## config.mk

```make
export PLATFORM = ihp-sg13g2
export DESIGN_NAME = multiport_register_file_flat
export DESIGN_NICKNAME = d
export VERILOG_FILES = /design/src/rtl/rf_pkg.sv /design/src/rtl/multiport_register_file_if.sv /design/src/rtl/rf_scoreboard.sv /design/src/rtl/multiport_register_file.sv /design/src/flat_wrapper.sv
export SDC_FILE = /design/constraint.sdc
export NUM_CORES = 2
export LEC_CHECK = 0
export ABC_CLOCK_PERIOD_IN_PS = 1800
export BUFFER_PORTS_ARGS = -buffer_cell sg13g2_buf_2
export CAP_MARGIN = 20
export CORE_ASPECT_RATIO = 1.75
export CORE_MARGIN = 35
export CORE_UTILIZATION = 55
export CTS_CLUSTER_SIZE = 6
export DETAILED_ROUTE_END_ITERATION = 8
export GPL_ROUTABILITY_DRIVEN = 0
export PLACE_DENSITY = 0.85
export RECOVER_POWER = 100
export SLEW_MARGIN = 20
export SYNTH_ARGS = -nofsm -noshare
export SYNTH_HDL_FRONTEND = slang
export SYNTH_SLANG_ARGS = --single-unit
```

## constraint.sdc

```tcl
create_clock -name clk -period 1.8 [get_ports clk]
set_input_delay 0.27 -clock clk [delete_from_list [all_inputs] [get_ports clk]]
set_output_delay 0.27 -clock clk [all_outputs]
set_load 0.02 [all_outputs]
```

## src/rtl/rf_pkg.sv

```systemverilog
`default_nettype none
// ============================================================================
//  Module      : rf_pkg
//  Description : Shared constants and types for the multiport register file
//                (default width, depth and read-port count; address and data
//                word types).
//  Revision    : 1.0  initial release
// ============================================================================
package rf_pkg;

   localparam int RF_DATA_W = 32;
   localparam int RF_ADDR_W = 5;
   localparam int RF_NUM_RD = 2;

   typedef logic [RF_ADDR_W-1:0] rf_addr_t;
   typedef logic [RF_DATA_W-1:0] rf_data_t;

endpackage
`default_nettype wire

```

## src/rtl/multiport_register_file_if.sv

```systemverilog
`default_nettype none
// ============================================================================
//  Module      : multiport_register_file_if
//  Description : Decode/writeback bus of the register file.
//                master (decode/writeback side) drives:
//                  RegWrite, rd, in        writeback port
//                  rs                      packed read indices, ADDR_W each
//                  issue_en, issue_rd      destination issue
//                slave (register file) drives:
//                  out                     packed read data, DATA_W each
//                  rs_busy, hazard         operand-pending flags
//  Revision    : 1.0  initial release
// ============================================================================
interface multiport_register_file_if #(
   parameter int DATA_W = rf_pkg::RF_DATA_W,
   parameter int ADDR_W = rf_pkg::RF_ADDR_W,
   parameter int NUM_RD = rf_pkg::RF_NUM_RD
);
   logic                     RegWrite;
   logic [ADDR_W-1:0]        rd;
   logic [DATA_W-1:0]        in;
   logic [NUM_RD*ADDR_W-1:0] rs;
   logic [NUM_RD*DATA_W-1:0] out;
   logic                     issue_en;
   logic [ADDR_W-1:0]        issue_rd;
   logic [NUM_RD-1:0]        rs_busy;
   logic                     hazard;

   modport master (
      output RegWrite, rd, in, rs, issue_en, issue_rd,
      input  out, rs_busy, hazard
   );

   modport slave (
      input  RegWrite, rd, in, rs, issue_en, issue_rd,
      output out, rs_busy, hazard
   );

endinterface
`default_nettype wire

```

## src/rtl/rf_scoreboard.sv

```systemverilog
`default_nettype none
// ============================================================================
//  Module      : rf_scoreboard
//  Description : One busy bit per register. Issue sets, writeback retires,
//                and each read port reports whether its operand is still
//                outstanding.
//  Ports       : clk, rst_n           clock, async active-low reset
//                wr_en, wr_rd         writeback (retire) strobe and index
//                issue_en, issue_rd   issue strobe and destination
//                rs                   packed read indices
//                rs_busy, hazard      per-port pending flags and their OR
//  Revision    : 1.0  initial release
// ============================================================================
module rf_scoreboard #(
   parameter int ADDR_W   = rf_pkg::RF_ADDR_W,
   parameter int NUM_RD   = rf_pkg::RF_NUM_RD,
   parameter bit BYPASS   = 1'b1,
   parameter bit ZERO_REG = 1'b1
) (
   input  wire logic                     clk,
   input  wire logic                     rst_n,
   input  wire logic                     wr_en,
   input  wire logic [ADDR_W-1:0]        wr_rd,
   input  wire logic                     issue_en,
   input  wire logic [ADDR_W-1:0]        issue_rd,
   input  wire logic [NUM_RD*ADDR_W-1:0] rs,
   output logic      [NUM_RD-1:0]        rs_busy,
   output logic                          hazard
);

   localparam int c_depth = 2**ADDR_W;

   logic [c_depth-1:0] r_busy;
   logic [c_depth-1:0] w_busy_next;
   logic               w_issue_ok;
   logic [NUM_RD-1:0]  w_rs_busy;

   // Register 0 never becomes a producer when it is hardwired.
   assign w_issue_ok = issue_en && !(ZERO_REG && (issue_rd == '0));

   // Retire first, then set: a same-cycle issue of the retiring register
   // means a newer producer is now outstanding.
   always_comb begin
      w_busy_next = r_busy;
      if (wr_en) begin
         w_busy_next[wr_rd] = 1'b0;
      end
      if (w_issue_ok) begin
         w_busy_next[issue_rd] = 1'b1;
      end
   end

   always_ff @(posedge clk or negedge rst_n) begin
      if (!rst_n) begin
         r_busy <= '0;
      end else begin
         r_busy <= w_busy_next;
      end
   end

   for (genvar i = 0; i < NUM_RD; i++) begin : g_port
      logic [ADDR_W-1:0] w_rs;
      logic              w_fwd;
      assign w_rs  = rs[i*ADDR_W +: ADDR_W];
      // An operand arriving this cycle through the bypass is not pending.
      assign w_fwd = BYPASS && wr_en && (wr_rd == w_rs);
      assign w_rs_busy[i] = rst_n && r_busy[w_rs] && !w_fwd;
   end

   assign rs_busy = w_rs_busy;
   assign hazard  = |w_rs_busy;

endmodule
`default_nettype wire

```

## src/rtl/multiport_register_file.sv

```systemverilog
`default_nettype none
// ============================================================================
//  Module      : multiport_register_file
//  Description : Parametrised register file with NUM_RD combinational read
//                ports, one write port, optional write-to-read bypass,
//                optional hardwired zero register and a busy scoreboard.
//  Ports       : clk    rising-edge clock
//                rst_n  asynchronous active-low reset
//                bus    multiport_register_file_if.slave (write, read,
//                       issue and hazard signals)
//  Revision    : 1.0  initial release
// ============================================================================
module multiport_register_file
   import rf_pkg::*;
#(
   parameter int DATA_W   = RF_DATA_W,
   parameter int ADDR_W   = RF_ADDR_W,
   parameter int NUM_RD   = RF_NUM_RD,
   parameter bit BYPASS   = 1'b1,
   parameter bit ZERO_REG = 1'b1
) (
   input wire logic                 clk,
   input wire logic                 rst_n,
   multiport_register_file_if.slave bus
);

   localparam int c_depth = 2**ADDR_W;

   logic [DATA_W-1:0]        r_mem [c_depth];
   logic                     w_wr_en;
   logic [NUM_RD*DATA_W-1:0] w_out;

   // Writes to a hardwired zero register are dropped.
   assign w_wr_en = bus.RegWrite && !(ZERO_REG && (bus.rd == '0));

   always_ff @(posedge clk or negedge rst_n) begin
      if (!rst_n) begin
         for (int r = 0; r < c_depth; r++) begin
            r_mem[r] <= '0;
         end
      end else if (w_wr_en) begin
         r_mem[bus.rd] <= bus.in;
      end
   end

   for (genvar i = 0; i < NUM_RD; i++) begin : g_rd
      logic [ADDR_W-1:0] w_rs;
      logic [DATA_W-1:0] w_data;
      assign w_rs = bus.rs[i*ADDR_W +: ADDR_W];
      // Priority, lowest to highest: stored value, bypass, zero register,
      // reset. Reset gating keeps the bypass path from leaking data while
      // rst_n is low.
      always_comb begin
         w_data = r_mem[w_rs];
         if (BYPASS && bus.RegWrite && (bus.rd == w_rs)) begin
            w_data = bus.in;
         end
         if (ZERO_REG && (w_rs == '0)) begin
            w_data = '0;
         end
         if (!rst_n) begin
            w_data = '0;
         end
      end
      assign w_out[i*DATA_W +: DATA_W] = w_data;
   end

   assign bus.out = w_out;

   rf_scoreboard #(
      .ADDR_W   (ADDR_W),
      .NUM_RD   (NUM_RD),
      .BYPASS   (BYPASS),
      .ZERO_REG (ZERO_REG)
   ) u_scoreboard (
      .clk      (clk),
      .rst_n    (rst_n),
      .wr_en    (bus.RegWrite),
      .wr_rd    (bus.rd),
      .issue_en (bus.issue_en),
      .issue_rd (bus.issue_rd),
      .rs       (bus.rs),
      .rs_busy  (bus.rs_busy),
      .hazard   (bus.hazard)
   );

endmodule
`default_nettype wire
```

## src/flat_wrapper.sv

```systemverilog
// flat-port wrapper written by rule: the top's interface ports become plain ports
module multiport_register_file_flat import rf_pkg::*;
#(
   parameter int DATA_W   = RF_DATA_W,
   parameter int ADDR_W   = RF_ADDR_W,
   parameter int NUM_RD   = RF_NUM_RD,
   parameter bit BYPASS   = 1'b1,
   parameter bit ZERO_REG = 1'b1
)
  (clk, rst_n, bus_RegWrite, bus_rd, bus_in, bus_rs, bus_issue_en, bus_issue_rd, bus_out, bus_rs_busy, bus_hazard);
  multiport_register_file_if #(.DATA_W(DATA_W), .ADDR_W(ADDR_W), .NUM_RD(NUM_RD)) bus_i ();
  input wire logic clk;
  input wire logic rst_n;
  input wire logic [$bits(bus_i.RegWrite)-1:0] bus_RegWrite;
  input wire logic [$bits(bus_i.rd)-1:0] bus_rd;
  input wire logic [$bits(bus_i.in)-1:0] bus_in;
  input wire logic [$bits(bus_i.rs)-1:0] bus_rs;
  input wire logic [$bits(bus_i.issue_en)-1:0] bus_issue_en;
  input wire logic [$bits(bus_i.issue_rd)-1:0] bus_issue_rd;
  output wire logic [$bits(bus_i.out)-1:0] bus_out;
  output wire logic [$bits(bus_i.rs_busy)-1:0] bus_rs_busy;
  output wire logic [$bits(bus_i.hazard)-1:0] bus_hazard;
  assign bus_i.RegWrite = bus_RegWrite;
  assign bus_i.rd = bus_rd;
  assign bus_i.in = bus_in;
  assign bus_i.rs = bus_rs;
  assign bus_i.issue_en = bus_issue_en;
  assign bus_i.issue_rd = bus_issue_rd;
  assign bus_out = bus_i.out;
  assign bus_rs_busy = bus_i.rs_busy;
  assign bus_hazard = bus_i.hazard;
  multiport_register_file #(.DATA_W(DATA_W), .ADDR_W(ADDR_W), .NUM_RD(NUM_RD), .BYPASS(BYPASS), .ZERO_REG(ZERO_REG)) u_core (.clk(clk), .rst_n(rst_n), .bus(bus_i));
endmodule
```

==> impl_results.md <==
- Most common cell in the netlist: mux2_1
- Max Slew Vio Count: 0
- Sequential area share after synthesis: 48.5%
- Starting density of the core: 55.7%
- Critical path capture point type: output pin
- Largest net degree at the start of global routing: 17
- Final Setup Violations: 1409
- Clock transition at the registers of the reported paths: 0.02 ns
- Post-Syn Area: 103000 sq um
- Row count: 150
- Core area: 186000 sq um
- Total Neg Setup Slack: -283.43 ns
- DRC: 0
- Tap Count: 0
- TritonCTS Sinks: 1024
- Area grow syn2layout: 24.9%
- Total Wirelength: 415000 um
- Ant diodes: 0
- F_max: 423 MHz
- Switching Share: 22.9%
- Clock buffer depth: 4
- Clock Skew: 0 ns
- Syn_area_per_cell: 24.7 sq um
- Sequential group share of total power: 50.2%
- Hold path startpoint: bus_in[29]
- HPWL after DPL: 215000 um
- CP Launch Type: primary input
- Failing checks: max-fanout violations, negative setup slack
- RR Startpoint: u_core.u_scoreboard.r_busy[15]$_DFF_PN0_
- # nets final: 5509
- Port buffer count: 122
- Minimum clock period: 2.36 ns
- Die footprint: 256000 sq um
- Ports: 123
- Num CTS Buffers: 220
- Status: finished, violations left
- Most common flop cell mapped by yosys: dfrbpq_1
- Period utilization: 131%
- Combinational group share of total power: 15.2%
- Final Hold Viols: 0
- Crit Path Max Fanout: 7
- Pre-antenna DRT Iters: 7
- GRT overflow: 0
- Max-fanout violation count: 1
- Area contributors post-synth: dfrbpq_1, mux2_1, mux4_1
- R2R setup slack: 1.09 ns
- Switching power total: 18400 uW
- Pint: 61900 uW
- R2R depth: 4
- GR Util All Layers: 18.1%
- Remaining antenna violation count: 0
- Via Count: 56200
- Critical path class: in2out
- Die height: 644 um
- Via/cell ratio: 10.3
- Worst-margin pin slew: 0.654 ns
- Final instance count without filler cells: 5463
- Inst Count DP: 4964
- Top cell type's share of synthesized area: 48.5%
- Maxcap violations: 0
- Number of synthesized register bits: 1024
- WP data required: 1.53 ns
- First-pass GRT wire length: 505000 um
- VDD IR max: 16500 uV
- Chip Width: 398 um
- Synthesized instance count: 4183
- Share of layout cells above drive strength 1: 25.9%
- Vias in the first global route: 49100
- Clk pwr share: 34.5%
- Clk Latency, worst-skew pair: 0.42 ns
- Synth cell count leaders: mux2_1, dfrbpq_1, mux4_1, o21ai_1, nand2_1
- H-tree depth: 5
- Starting DRT DRC Count: 9346
- Critical path data arrival time: 2.09 ns
- Initial antenna violation count: 2
- Hold path cells: 2
- Hold Path Class: in2reg
- Avg WL per Cell: 75.9 um
- Synth warnings: 1
- Reg2reg end: u_core.u_scoreboard.r_busy[15]$_DFF_PN0_
- Syn Nets: 4239
- TritonCTS clock tree: done
- Synth area leader: dfrbpq_1
- Hold Path End: u_core.r_mem[125]$_DFFE_PN0P_
- Pleak: 5.11 uW
- Power density cells: 622 nW/um^2
- Max-slew headroom: 73.9%
- Root Driver: buf_16
- Final WS setup: -0.564 ns
- Post-synth cell types: 36
- RSZ-0062 raised after global routing: true
## worst max-delay path, stage by stage
cell and delay (ns):
buf_16 0.06, buf_2 0.15, nor2b_2 0.20, buf_4 0.20
a221oi_1 0.16, o21ai_1 0.23, nand4_1 0.27, o21ai_1 0.34
buf_2 0.19
## placed cells by master, fill, tap and decap left out, types with 21 or more instances in the layout
cell / n
dfrbpq_1: 692
nor2_1: 99
mux2_1: 1040
buf_1: 869
nand4_1: 38
buf_8: 235
o21ai_1: 217
nand2_2: 23
a221oi_1: 76
nor3_1: 32
dfrbpq_2: 332
nand2b_1: 64
nand2_1: 170
buf_16: 329
buf_2: 272
buf_4: 100
nor4_2: 21
a22oi_1: 55
nor2_2: 40
inv_1: 38
mux4_1: 465
or2_1: 29
nand3_1: 72
## power by group through the flow
stage	registers, uW	logic [uW]	clock network (uW)
after detailed placement	39100	9150	0
final	40400	12200	27700
after global placement	38900	8890	0
after global routing	40400	12300	28000
after CTS	39400	10300	26700
after floorplan	38200	6580	0
## worst max-delay path by stage
stage                       end                           from  cells past startpoint
detailed placement  bus_out[53]                      bus_rs[7]                     12
global route        bus_out[55]  u_core.r_mem[855]$_DFFE_PN0P_                      6
finish              bus_out[41]                      bus_rs[5]                      9
global placement    bus_out[53]                      bus_rs[5]                     11
floorplan           bus_out[24]                      bus_rs[2]                      8
CTS                 bus_out[15]  u_core.r_mem[207]$_DFFE_PN0P_                      6
## flip-flops by register name (all words and copies together) (netlist names)
signal,cells
u_core.u_scoreboard.r_busy,32
u_core.r_mem,992
## logic make-up (layout without fill, tap and decap cells)
family	after synthesis	count (layout)	share of synthesized area (%)
mux	1505	1505	35.4
flops	1024	1024	48.5
simple gates	691	691	5.76
buf+inv	578	1858	6.37
compound gates	375	375	3.83
xor+xnor	10	10	0.140
## area by class of cell
cell class / instances / area (sq um)
clock buffer: 231 / 10500
inverter: 44 / 261
clock inverter: 1 / 7.26
timing repair buffer: 1582 / 20300
sequential: 1024 / 50800
multi-input combinational: 2581 / 47300
fill: 6029 / 56400
## metal layers
layer	GRT usage [%]	wire length, um
Metal5	0.401	4950
Metal4	9.89	109000
Metal3	22.7	144000
Metal2	42.0	157000
## timing repair
item	in CTS	in global routing
hold endpoints to repair	9	10
setup buffers	146	142
endpoints found under the setup margin	67	67
pin swaps	168	168
gates resized for setup	633	266
hold buffers	4	4
## metrics by stage
stage | power (uW) | utilization (%) | setup slack, ns | hold WS, ns | instance area, sq um
global placement | 47800 | 61.0 | -0.294 | 0.282 | 113000
CTS | 76400 | 69.2 | -0.291 | 0.00256 | 129000
floorplan | 44700 | - | 0.222 | 0.264 | 103000
detailed placement | 48300 | 61.0 | -0.506 | 0.285 | 113000
finish | 80300 | 69.6 | -0.564 | 0.113 | 129000
global route | 80700 | 69.6 | -0.497 | 0.000574 | 129000
No activity file was read; power rests on OpenSTA's default activity.
